$ cat src/rtl/pipe_hazard_ctrl_pkg.sv
// Shared encodings for the pipeline hazard controller: stall causes,
// mem-wait FSM states and the watchdog counter width.
package pipe_hazard_ctrl_pkg;

   localparam int WAIT_CNT_W = 16;

   typedef enum logic [1:0] {
      CAUSE_NONE     = 2'd0,
      CAUSE_LOAD_USE = 2'd1,
      CAUSE_MEM_WAIT = 2'd2,
      CAUSE_REDIRECT = 2'd3
   } stall_cause_e;

   typedef enum logic {
      MW_IDLE = 1'b0,
      MW_WAIT = 1'b1
   } mem_wait_state_e;

endpackage

$ cat src/rtl/pipe_hazard_ctrl_mem_wait.sv
// Data-memory wait FSM with a saturating wait counter and a sticky
// timeout flag; the pipe is frozen while an access is outstanding.
module mem_wait_watchdog
   import pipe_hazard_ctrl_pkg::*;
#(
   parameter int unsigned MEM_TIMEOUT = 255
) (
   input  logic clk,
   input  logic rst,
   input  logic mem_req_valid,
   input  logic mem_ready,
   output logic mem_freeze,
   output logic mem_timeout
);

   localparam logic [WAIT_CNT_W-1:0] TIMEOUT_LIM = WAIT_CNT_W'(MEM_TIMEOUT);

   mem_wait_state_e         state_q, state_d;
   logic [WAIT_CNT_W-1:0]   wait_cnt_q;
   logic [WAIT_CNT_W-1:0]   wait_cnt_inc;

   // NOTE: registers use non-blocking assignments so every flop samples
   // the pre-edge values regardless of block ordering.
   always_ff @(posedge clk) begin
      if (rst) state_q <= MW_IDLE;
      else     state_q <= state_d;
   end

   // NOTE: every always_comb output gets a default first, so no path can
   // leave it unassigned and infer a latch.
   always_comb begin
      state_d    = state_q;
      mem_freeze = 1'b0;
      case (state_q)
         MW_IDLE: begin
            if (mem_req_valid && !mem_ready) begin
               state_d    = MW_WAIT;
               mem_freeze = 1'b1;
            end
         end
         MW_WAIT: begin
            if (mem_ready) state_d    = MW_IDLE;
            else           mem_freeze = 1'b1;
         end
         default: state_d = MW_IDLE;
      endcase
   end

   // Saturate rather than wrap so a long hang cannot look like a fresh wait.
   assign wait_cnt_inc = (wait_cnt_q == {WAIT_CNT_W{1'b1}}) ? wait_cnt_q
                                                            : wait_cnt_q + 1'b1;

   // Every non-frozen cycle ends in IDLE, so clearing there covers
   // both the release edge and idle cycles.
   always_ff @(posedge clk) begin
      if (rst) begin
         wait_cnt_q  <= '0;
         mem_timeout <= 1'b0;
      end else begin
         wait_cnt_q <= mem_freeze ? wait_cnt_inc : '0;
         if (mem_freeze && wait_cnt_inc == TIMEOUT_LIM)
            mem_timeout <= 1'b1;
      end
   end

endmodule

$ cat src/rtl/pipe_hazard_ctrl.sv
// Central pipeline hazard controller: stage enables, flushes and bubbles.
// Optional perf counters are built when HAZARD_PERF_EN is defined.
module pipe_hazard_ctrl
   import pipe_hazard_ctrl_pkg::*;
#(
   parameter int unsigned MEM_TIMEOUT = 255
) (
   input  logic        clk,
   input  logic        rst,
   input  logic [4:0]  id_rs1,
   input  logic [4:0]  id_rs2,
   input  logic        id_rs1_used,
   input  logic        id_rs2_used,
   input  logic [4:0]  ex_reg_file_rd,
   input  logic        ex_data_mem_re,
   input  logic        ex_branch_taken,
   input  logic        trap_flush,
   input  logic        mem_req_valid,
   input  logic        mem_ready,
   output logic        pc_en,
   output logic        if_id_en,
   output logic        id_ex_en,
   output logic        ex_mem_en,
   output logic        mem_wb_en,
   output logic        if_id_flush,
   output logic        ex_mem_flush,
   output logic        id_stall,
   output logic [1:0]  stall_cause,
   output logic        mem_timeout
`ifdef HAZARD_PERF_EN
   ,
   output logic [31:0] perf_stall_cycles,
   output logic [31:0] perf_flush_count
`endif
);

   logic         mem_freeze;
   logic         load_use;
   stall_cause_e cause;

   mem_wait_watchdog #(
      .MEM_TIMEOUT (MEM_TIMEOUT)
   ) u_mem_wait (
      .clk           (clk),
      .rst           (rst),
      .mem_req_valid (mem_req_valid),
      .mem_ready     (mem_ready),
      .mem_freeze    (mem_freeze),
      .mem_timeout   (mem_timeout)
   );

   assign load_use = ex_data_mem_re && (ex_reg_file_rd != 5'd0) &&
                     ((id_rs1_used && id_rs1 == ex_reg_file_rd) ||
                      (id_rs2_used && id_rs2 == ex_reg_file_rd));

   // Priority: reset, mem freeze, trap, branch, load-use, normal.
   always_comb begin
      pc_en        = 1'b1;
      if_id_en     = 1'b1;
      id_ex_en     = 1'b1;
      ex_mem_en    = 1'b1;
      mem_wb_en    = 1'b1;
      if_id_flush  = 1'b0;
      ex_mem_flush = 1'b0;
      id_stall     = 1'b0;
      cause        = CAUSE_NONE;
      if (rst || mem_freeze) begin
         pc_en     = 1'b0;
         if_id_en  = 1'b0;
         id_ex_en  = 1'b0;
         ex_mem_en = 1'b0;
         mem_wb_en = 1'b0;
         if (!rst) cause = CAUSE_MEM_WAIT;
      end else if (trap_flush || ex_branch_taken) begin
         if_id_flush  = 1'b1;
         ex_mem_flush = trap_flush;
         id_stall     = 1'b1;
         cause        = CAUSE_REDIRECT;
      end else if (load_use) begin
         pc_en    = 1'b0;
         if_id_en = 1'b0;
         id_stall = 1'b1;
         cause    = CAUSE_LOAD_USE;
      end
   end

   assign stall_cause = cause;

`ifdef HAZARD_PERF_EN
   always_ff @(posedge clk) begin
      if (rst) begin
         perf_stall_cycles <= '0;
         perf_flush_count  <= '0;
      end else begin
         if (cause == CAUSE_LOAD_USE || cause == CAUSE_MEM_WAIT)
            perf_stall_cycles <= perf_stall_cycles + 32'd1;
         if (cause == CAUSE_REDIRECT)
            perf_flush_count <= perf_flush_count + 32'd1;
      end
   end
`endif

endmodule

$ cat config.mk
export PLATFORM = asap7
export DESIGN_NAME = pipe_hazard_ctrl
export DESIGN_NICKNAME = d
export VERILOG_FILES = /design/src/rtl/pipe_hazard_ctrl_pkg.sv /design/src/rtl/pipe_hazard_ctrl_mem_wait.sv /design/src/rtl/pipe_hazard_ctrl.sv
export SDC_FILE = /design/constraint.sdc
export NUM_CORES = 1
export LEC_CHECK = 0
export BUFFER_PORTS_ARGS = -buffer_cell BUFx2_ASAP7_75t_R
export CAP_MARGIN = 15
export CORE_MARGIN = 0.75
export CORE_UTILIZATION = 47
export CORNER = BC
export CTS_CLUSTER_SIZE = 8
export DETAILED_ROUTE_END_ITERATION = 6
export GPL_TIMING_DRIVEN = 1
export PLACE_DENSITY_LB_ADDON = 0.25
export RECOVER_POWER = 100
export SLEW_MARGIN = 40
export SYNTH_ARGS = -nofsm -noshare
export SYNTH_HDL_FRONTEND = slang
export SYNTH_SLANG_ARGS = --single-unit
$ cat constraint.sdc
# times in ps, capacitances in fF
create_clock -name clk -period 220 [get_ports clk]
set_clock_uncertainty 15 [all_clocks]
set_input_delay 33 -clock clk [delete_from_list [all_inputs] [get_ports clk]]
set_output_delay 33 -clock clk [all_outputs]
set_load 2 [all_outputs]
==> metrics.md, run 1 <==
| Metric | Value |
|---|---|
| Status | `finished, final reports clean` |
| VDD IR max | `0.00531 V` |
| Delay-heaviest family, CP | `simple AND/OR/NAND/NOR gates` |
| Min-delay src | `rst` |
| PwrDens | `10,600 mW/mm²` |
| Syn Nets | `145` |
| Finished Layout Cells | `approximately 210` |
| Max Freq | `4.61 GHz` |
| Worst-path cell chain | `OR5x1 > OR4x2 > OR4x2 > XOR2x2 > AND2x2` |
| CTS tree | `built` |
| Yosys cell types | `31` |
| H-tree levels | `1` |
| CP bufs+invs | `0` |
| Worst-Margin Slew | `39.5 ps` |
| Slowest-stage cell, CP | `OR5x1` |
| M3 WL | `145 µm` |
| DIE WIDTH | `~7.4 µm` |
| Tot Pwr | `0.000223 W` |
| Max-cap viol count | `0` |
| GP Congestion | `around 0.48` |
| Clock Latency Late Sink | `32 ps` |
| Slew Viols, Final | `0` |
| Initial DRC Count | `16` |
| Cts repair resizes | `0` |
| Congestion Overflow GR | `0` |
| Dpl cells | `around 200` |
| DP Area | `20.8 µm²` |
| M2 WL | `roughly 100 µm` |
| Crit path from | `u_mem_wait.wait_cnt_q[4]` |
| Rel. slew slack | `between 80% and 90%` |
| CP Launch Type | `flip-flop` |
| Crit. End Element | `flip-flop` |
| Critical R2R Launch | `u_mem_wait.wait_cnt_q[4]` |
| CTS Root Cell | `BUFx2` |
| FP Rows | `21` |
| Total track usage | `6.79%` |
| Avg WL per Cell | `1.34 µm` |
| TritonCTS Buffers | `3` |
| Starting density of the core | `49.1%` |
| CTS clk-pin slew, worst paths | `20 ps` |
| WHS Path Cells | `3` |
| Diodes inserted | `0` |
| Critical Path Fanout Max | `4` |
| Final WS setup | `3.17 ps` |
| Input/output buffers | `34` |
| Min-delay worst type | `in2reg` |
| Delay of the slowest cell on the worst path | `42 ps` |
| Hold Violations, Final | `0` |
| Core area | `33.4 µm²` |
| Cell Area, Synth | `16.4 µm²` |
| Synthesis-to-layout area growth | `28.6%` |
| Avg Inst Size Synth | `0.135 µm²` |
| WP depth | `5` |
| Max clock buf depth | `2` |
| LEAKAGE | `14.5 nW` |
| Setup slack, reg-to-reg | `3 ps` |
| Post-route clock period utilization | `98.6%` |
| Final hold slack | `2.06 ps` |
| FF+latch count, synth | `18` |
| Sequential share of the synthesized area | `32.1%` |
| First-pass GRT wire length | `approximately 460 µm` |
| Remaining DRCs | `0` |
| Via count | `1,202` |
| Chip height | `7.40 µm` |
| Total wire length | `280 µm` |
| Number of synthesis warnings | `1` |
| Most frequent CP cell | `OR4x2` |
| Share of cells above drive strength 1 | `58.7%` |
| Io pins | `35` |
| Post-DP HPWL | `249 µm` |
| Largest net degree at the start of global routing | `10` |
| Crit path DAT | `228 ps` |
| Via density | `5.75` |
| Setup CP Type | `reg2reg` |
| WL M4 | `16 µm` |
| NumNets Final | `193` |
| Cells after synthesis | `121` |
| CP required | `231 ps` |
| Post-layout instance area | `between 20 and 25 µm²` |
| Post-place setup slack | `1.94 ps` |
| Min Clock Period, post-route | `217 ps` |
| DR pass1 iterations | `2` |
| Final setup fails | `0` |
| Worst R2R Path Depth | `5` |
| Die area | `54.8 µm²` |
| Final antenna-violating net count | `0` |
| Clk sinks | `18` |
| Vias in the first global route | `1,186` |
-- power by group --
part / leakage [nW] / internal [W] / total, W / switching (W)
logic: 11.4 / 0.0000279 / 0.0000459 / 0.0000180
registers: 2.97 / 0.000123 / 0.000124 / 0.000000505
clock network: 0.130 / 0.0000187 / 0.0000537 / 0.0000350
total: 14.5 / 0.000170 / 0.000223 / 0.0000536
-- timing repair --
item / CTS / global route
setup buffers: 0 / 1
endpoints found under the setup margin: 0 / 1
hold buffers: 0 / 0
-- layout by cell type (no fill, tap or decap), types with 3 or more instances in the layout --
master,netlist,final
OAI21x1,5,5
BUFx2,6,38
BUFx3,0,16
AO21x1,4,4
XOR2x2,5,5
AND2x2,8,8
AND4x1,3,3
OR3x1,3,3
OR5x1,3,3
XNOR2x2,11,11
NOR2x1,8,8
OR4x1,4,3
OA21x2,11,11
DFFHQNx1,18,18
INVx1,9,9
-- layer usage --
| layer | GRT usage, % | vias to the layer above | share of wire, % |
|---|---|---|---|
| M1 | - | 508 | - |
| M2 | 13.6 | 602 | 36 |
| M3 | 15.0 | 64 | 52 |
| M4 | 2.73 | 28 | 5.7 |
| M5 | 1.52 | 0 | 6.1 |
| M6 | 0 | 0 | 0 |
| M7 | 0 | - | 0 |
-- layout make-up --
| class | instances | area [µm²] |
|---|---|---|
| repair buffers | 51 | 3.95 |
| multi-input cells | 86 | 10.0 |
| flip-flops and latches | 18 | 5.25 |
| inverters | 9 | 0.394 |
| fillers | 169 | 12.3 |
| clock buffers | 3 | 0.219 |
| well taps | 42 | 1.22 |
-- cells in the mapped netlist (all sizes together) --
master / n / share of area, %
NAND3: 1 / 0.98
NAND2: 2 / 1.1
DFFHQN: 18 / 32
XNOR2: 12 / 12
OA211: 1 / 0.71
AO31: 1 / 1.4
AOI21: 1 / 0.71
NOR3: 2 / 2.0
OR3: 5 / 3.0
AND5: 2 / 1.4
OAI21: 5 / 3.6
OA21: 11 / 6.9
AND4: 3 / 1.9
AND2: 8 / 4.3
AO22: 1 / 0.80
INV: 9 / 2.4
OR5: 3 / 2.1
BUF: 8 / 4.5
AO21: 4 / 2.1
OR4: 5 / 3.2
NOR2: 8 / 4.3
XOR2: 5 / 4.9
OR2: 1 / 0.53
AND3: 4 / 2.3
AOI211: 1 / 1.1
-- per-stage QoR --
step | utilization (%) | setup TNS, ps
floorplan | - | -25.5
global placement | 62.2 | 0
detailed placement | 62.2 | 0
CTS | 62.9 | 0
global route | 63.1 | -1.16
finish | 63.1 | 0
-- flip-flops by register name (all words and copies together) (netlist names) --
| register | flops |
|---|---|
| u_mem_wait.state_q | 1 |
| u_mem_wait.mem_timeout | 1 |
| u_mem_wait.wait_cnt_q | 16 |
-- final timing paths --
| kind | end |
|---|---|
| worst max-delay path | u_mem_wait.wait_cnt_q[10] |
| worst min-delay path | u_mem_wait.mem_timeout |
| worst max register to register | u_mem_wait.wait_cnt_q[10] |
| worst min register to register | u_mem_wait.mem_timeout |
-- worst min-delay path, cell delays in order --
cell,delay [ps]
BUFx2,13
NOR2x1,7
AO31x2,10
-- kinds of logic (layout without fill, tap and decap cells) --
group                     count (synthesis)  count (layout)  synth area share, %
AOI/OAI and AO/OA                        25              25                 17.3
buffers and inverters                    17              63                 6.86
xor gates and xnor gates                 17              17                 16.7
and+or+nand+nor                          44              44                 27.1
DFF                                      18              18                 32.1
Note: power is estimated with default switching activity, not from simulation.
==> run 2, diff against run 1 <==
--- a/config.mk
+++ b/config.mk
@@ -15,6 +15,7 @@
 export GPL_TIMING_DRIVEN = 1
 export PLACE_DENSITY_LB_ADDON = 0.25
 export RECOVER_POWER = 100
+export SETUP_SLACK_MARGIN = 5.0
 export SLEW_MARGIN = 40
 export SYNTH_ARGS = -nofsm -noshare
 export SYNTH_HDL_FRONTEND = slang
==> run 2 against run 1 <==
  * Via count is 3.3% higher
  * Cell count unchanged
  * Non-clock buffer count shrank 1
  * Setup slack better by 3.5 ps
  * Clock power rose by 2%
  * Hold slack worse by 0.24 ps
  * Critical path depth did not move
  * Largest cell class unchanged
  * Combinational power fell by 1%
  * Cell area is 0.21% higher
  * Global-route usage grew 0.24 points
  * Core utilization up 0.13 points
==> metrics.md, run 2 (same netlist as run 1, synthesis figures left out) <==
| Metric | Value |
|---|---|
| Min-delay worst type | `in2reg` |
| Setup CP Type | `reg2reg` |
| Max Freq | `4.69 GHz` |
| Slowest-stage cell, CP | `OR5x1` |
| Io pins | `35` |
| Remaining DRCs | `0` |
| DP Area | `approximately 21 µm²` |
| Max reg flops | `16` |
| Post-route clock period utilization | `97.0%` |
| DIE WIDTH | `7.40 µm` |
| Critical R2R Launch | `u_mem_wait.wait_cnt_q[4]` |
| Die area | `54.8 µm²` |
| Avg WL per Cell | `1.39 µm` |
| Delay-heaviest family, CP | `simple AND/OR/NAND/NOR gates` |
| Largest net degree at the start of global routing | `16` |
| Max-cap viol count | `0` |
| Commonest non-fill, non-tap cell in the layout | `BUFx2` |
| Starting density of the core | `49.1%` |
| CP required | `roughly 230 ps` |
| Total wire length | `between 200 and 300 µm` |
| Final core occ | `63.2%` |
| CTS clk-pin slew, worst paths | `22 ps` |
| Post-CTS Hold Buffers | `0` |
| Delay of the slowest cell on the worst path | `42 ps` |
| FILL cells | `180` |
| Post-layout instance area | `21.1 µm²` |
| Crit. End Element | `flip-flop` |
| Core area | `33.4 µm²` |
| Congestion Overflow GR | `0` |
| Vias in the first global route | `1,216` |
| Most frequent CP cell | `OR4x2` |
| TritonCTS Buffers | `3` |
| Sequential Power Share | `55.2%` |
| PwrDens | `~11,000 mW/mm²` |
| GP Congestion | `0.470` |
| Crit path DAT | `224 ps` |
| Final setup fails | `0` |
| Share of cells above drive strength 1 | `58.7%` |
| VDD IR max | `~0.0076 V` |
| DR pass1 iterations | `1` |
| Synthesis-to-layout area growth | `28.9%` |
| CTS Root Cell | `BUFx2` |
| Tot Pwr | `0.000224 W` |
| Part of the power in the clock network | `24.5%` |
| Net Sw Frac | `around 24%` |
| Via density | `5.94` |
| P_int | `0.000169 W` |
| Critical Path Fanout Max | `5` |
| First-pass GRT wire length | `between 400 and 500 µm` |
| Post-place setup slack | `-0.926 ps` |
| Min-delay src | `rst` |
| Input/output buffers | `34` |
| Final hold slack | `approximately 1.8 ps` |
| Total track usage | `7.03%` |
| Status | `finished, final reports clean` |
| Area occupied by multi-input gates | `10.2 µm²` |
| Min Clock Period, post-route | `213 ps` |
| Post-DP HPWL | `239 µm` |
| Hold Violations, Final | `0` |
| Combinational power share | `20.3%` |
| Net Switching | `0.0000547 W` |
| Max clock buf depth | `2` |
| Top Registers | `u_mem_wait.wait_cnt_q x16, u_mem_wait.mem_timeout x1, u_mem_wait.state_q x1` |
| H-tree levels | `1` |
| Clock Latency Late Sink | `32 ps` |
| CP Launch Type | `flip-flop` |
| Slew Viols, Final | `0` |
| Diodes inserted | `0` |
| Rel. slew slack | `87.1%` |
| Initial DRC Count | `0` |
| Via count | `1,242` |
| FP Rows | `21` |
| Final antenna-violating net count | `0` |
| Largest Register | `u_mem_wait.wait_cnt_q` |
| Worst-path cell chain | `OR5x1 > OR4x2 > OR4x2 > XOR2x2 > AND2x2` |
| Cts repair resizes | `0` |
| Worst-Margin Slew | `41.2 ps` |
| Chip height | `around 7.4 µm` |
| CP bufs+invs | `0` |
| Crit path from | `u_mem_wait.wait_cnt_q[4]` |
| LEAKAGE | `~14 nW` |
| Clk sinks | `18` |
| Final WS setup | `6.69 ps` |
| CTS tree | `built` |
| NumNets Final | `193` |
| Storage cell area | `5.25 µm²` |
| RSZ-0062 raised after global routing | `true` |
| Most frequent cells in the layout | `BUFx2 (39), DFFHQNx1 (18), BUFx3 (14)` |
-- run 2: area by class of cell --
cell class / instances / area share [%]
multi-input combinational: 87 / 48.2
clock buffer: 3 / 1.04
sequential: 18 / 24.9
tap: 42 / 5.81
timing repair buffer: 50 / 18.2
inverter: 9 / 1.87
-- run 2: worst paths after layout --
path,endpoint,slack (ps),cells past startpoint
setup / recovery,u_mem_wait.wait_cnt_q[10],7,5
setup reg to reg,u_mem_wait.wait_cnt_q[10],7,5
hold / removal,u_mem_wait.mem_timeout,2,3
hold reg to reg,u_mem_wait.mem_timeout,31,2
-- run 2: layer usage --
layer | part of all wire, % | wire length, µm | vias to the layer above | track usage [%]
M5 | 7.9 | 23 | 0 | 3.38
M7 | 0 | 0 | - | 0
M3 | 49 | 144 | 60 | 14.3
M1 | - | - | 509 | -
M6 | 0 | 0 | 0 | 0
M2 | 36 | 105 | 640 | 14.6
M4 | 5.8 | 17 | 33 | 2.17
-- run 2: repair_timing --
item | 4_1_cts | 5_1_grt
setup buffers | 1 | 0
pin swaps | 4 | 4
endpoints found under the setup margin | 3 | 4
endpoints found under the hold margin | 0 | 0
gates cloned | 0 | 1
-- run 2: through the flow --
stage / TNS (ps) / std cells
after detailed placement: -0.926 / 204
after CTS: 0 / 208
final: 0 / 209
after global routing: 0 / 209
after floorplan: -27.6 / 121
after global placement: 0 / 204
-- run 2: worst min-delay path, cell delays in order --
cell and delay [ps]:
BUFx2 13, NOR2x1 7, AO31x2 9
-- run 2: power by group through the flow --
stage,sequential [W],combinational (W),clock (W)
floorplan,0.000129,0.0000288,0
global placement,0.000129,0.0000452,0
detailed placement,0.000129,0.0000458,0
CTS,0.000124,0.0000459,0.0000557
global route,0.000124,0.0000475,0.0000593
finish,0.000124,0.0000454,0.0000549
==> run 3, diff against run 2 <==
--- a/config.mk
+++ b/config.mk
@@ -8,8 +8,9 @@
 export BUFFER_PORTS_ARGS = -buffer_cell BUFx2_ASAP7_75t_R
 export CAP_MARGIN = 15
 export CORE_MARGIN = 0.75
-export CORE_UTILIZATION = 47
+export CORE_UTILIZATION = 49
 export CORNER = BC
+export CTS_BUF_LIST = BUFx4_ASAP7_75t_R BUFx8_ASAP7_75t_R
 export CTS_CLUSTER_SIZE = 8
 export DETAILED_ROUTE_END_ITERATION = 6
 export GPL_TIMING_DRIVEN = 1
==> run 3 against run 2 <==
  * Setup slack improved by 0.65 ps
  * Flip-flop and latch count did not move
  * Clock power rose by 26%
  * Maximum frequency rose by 0.30%
  * Hold slack improved by 7.9 ps
  * Critical path type unchanged
  * Critical endpoint is now u_mem_wait.mem_timeout
==> metrics.md, run 3 (same netlist as run 1, synthesis figures left out) <==
| Metric | Value |
|---|---|
| Starting density of the core | `50.4%` |
| Critical Path Fanout Max | `4` |
| CP required | `approximately 240 ps` |
| Remaining DRCs | `0` |
| Setup CP Type | `reg2reg` |
| Largest Register | `u_mem_wait.wait_cnt_q` |
| Crit path DAT | `229 ps` |
| Total wire length | `283 µm` |
| Initial DRC Count | `4` |
| Avg WL per Cell | `1.34 µm` |
| GP Congestion | `0.468` |
| VDD IR max | `just under 0.007 V` |
| LEAKAGE | `14.7 nW` |
| Worst-Margin Slew | `36.6 ps` |
| Core area | `about 32 µm²` |
| Total track usage | `6.99%` |
| Final antenna-violating net count | `0` |
| DP Area | `20.7 µm²` |
| Clock Latency Late Sink | `38 ps` |
| Synthesis-to-layout area growth | `30.3%` |
| Min-delay worst type | `in2reg` |
| Final setup fails | `0` |
| DIE WIDTH | `around 7.3 µm` |
| Rel. slew slack | `88.6%` |
| Top Registers | `u_mem_wait.wait_cnt_q x16, u_mem_wait.mem_timeout x1, u_mem_wait.state_q x1` |
| FP Rows | `21` |
| FILL cells | `180` |
| CTS clk-pin slew, worst paths | `roughly 15 ps` |
| Crit. End Element | `flip-flop` |
| Status | `finished, final reports clean` |
| Vias in the first global route | `1,224` |
| Max clock buf depth | `2` |
| CP Launch Type | `flip-flop` |
| Post-route clock period utilization | `96.7%` |
| First-pass GRT wire length | `463 µm` |
| Die area | `53.0 µm²` |
| Via count | `1,200` |
| Clk sinks | `18` |
| CTS Root Cell | `BUFx4` |
| PwrDens | `11,300 mW/mm²` |
| Slew Viols, Final | `0` |
| Max Freq | `4.70 GHz` |
| WHS Path Cells | `4` |
| DR pass1 iterations | `2` |
| Final hold slack | `9.73 ps` |
| Setup TNS | `0 ps` |
| Commonest non-fill, non-tap cell in the layout | `BUFx2` |
| Area occupied by multi-input gates | `10.1 µm²` |
| Hold Violations, Final | `0` |
| Diodes inserted | `0` |
| Via density | `5.69` |
| Max reg flops | `16` |
| Cts repair resizes | `0` |
| Storage cell area | `around 5.2 µm²` |
| Post-place setup slack | `1.42 ps` |
| TritonCTS Buffers | `3` |
| CTS tree | `built` |
| Post-layout instance area | `between 20 and 25 µm²` |
| Congestion Overflow GR | `0` |
| Min Clock Period, post-route | `around 210 ps` |
| Most frequent cells in the layout | `BUFx2 (38), DFFHQNx1 (18), BUFx3 (15)` |
| Chip height | `around 7.3 µm` |
| Max-cap viol count | `0` |
| Final WS setup | `7.34 ps` |
| Share of cells above drive strength 1 | `59.8%` |
| Largest net degree at the start of global routing | `15` |
| Input/output buffers | `34` |
| H-tree levels | `1` |
| Post-DP HPWL | `244 µm` |
| RSZ-0062 raised after global routing | `false` |
| NumNets Final | `195` |
| Io pins | `35` |
| Worst R2R Path Depth | `6` |
[run 3: final timing paths]
path                       startpoint                endpoint  slack, ps
max reg2reg  u_mem_wait.wait_cnt_q[0]  u_mem_wait.mem_timeout          7
min reg2reg    u_mem_wait.mem_timeout  u_mem_wait.mem_timeout         32
min                               rst  u_mem_wait.mem_timeout         10
max          u_mem_wait.wait_cnt_q[0]  u_mem_wait.mem_timeout          7
[run 3: area by class of cell]
type / instances / share of cell area (%)
clock buffers: 3 / 1.44
multi-input cells: 86 / 47.2
flip-flops and latches: 18 / 24.6
repair buffers: 53 / 19.1
well taps: 42 / 5.74
inverters: 9 / 1.85
[run 3: through the flow]
| stage | utilization [%] | power (W) | instances |
|---|---|---|---|
| after CTS | 65.5 | 0.000242 | 210 |
| after global routing | 65.7 | 0.000247 | 211 |
| after floorplan | - | 0.000158 | 121 |
| after detailed placement | 63.9 | 0.000175 | 204 |
| final | 65.7 | 0.000241 | 211 |
| after global placement | 63.9 | 0.000174 | 204 |
[run 3: where the power goes]
part / switching, W / total [W] / internal (W) / leakage (nW)
registers: 0.000000519 / 0.000125 / 0.000124 / 2.97
clock network: 0.0000364 / 0.0000692 / 0.0000329 / 0.228
logic: 0.0000183 / 0.0000468 / 0.0000285 / 11.5
total: 0.0000552 / 0.000241 / 0.000185 / 14.7
[run 3: layer usage]
metal | track usage [%] | wire, µm | vias to the layer above
M1 | - | - | 512
M6 | 0 | 0 | 0
M7 | 0 | 0 | -
M3 | 15.2 | 150 | 49
M2 | 13.9 | 102 | 608
M4 | 2.04 | 13 | 31
M5 | 2.92 | 17 | 0
[run 3: repair_timing]
item	4_1_cts	5_1_grt
hold buffers	3	0
endpoints found under the hold margin	2	0
endpoints found under the setup margin	0	5
setup buffers	0	1
[run 3: critical path: stages (launching register included)]
cell	delay (ps)
DFFHQNx1	38
OR5x1	41
OR4x2	34
OR4x2	36
BUFx2	19
OAI21x1	6
AO31x2	16
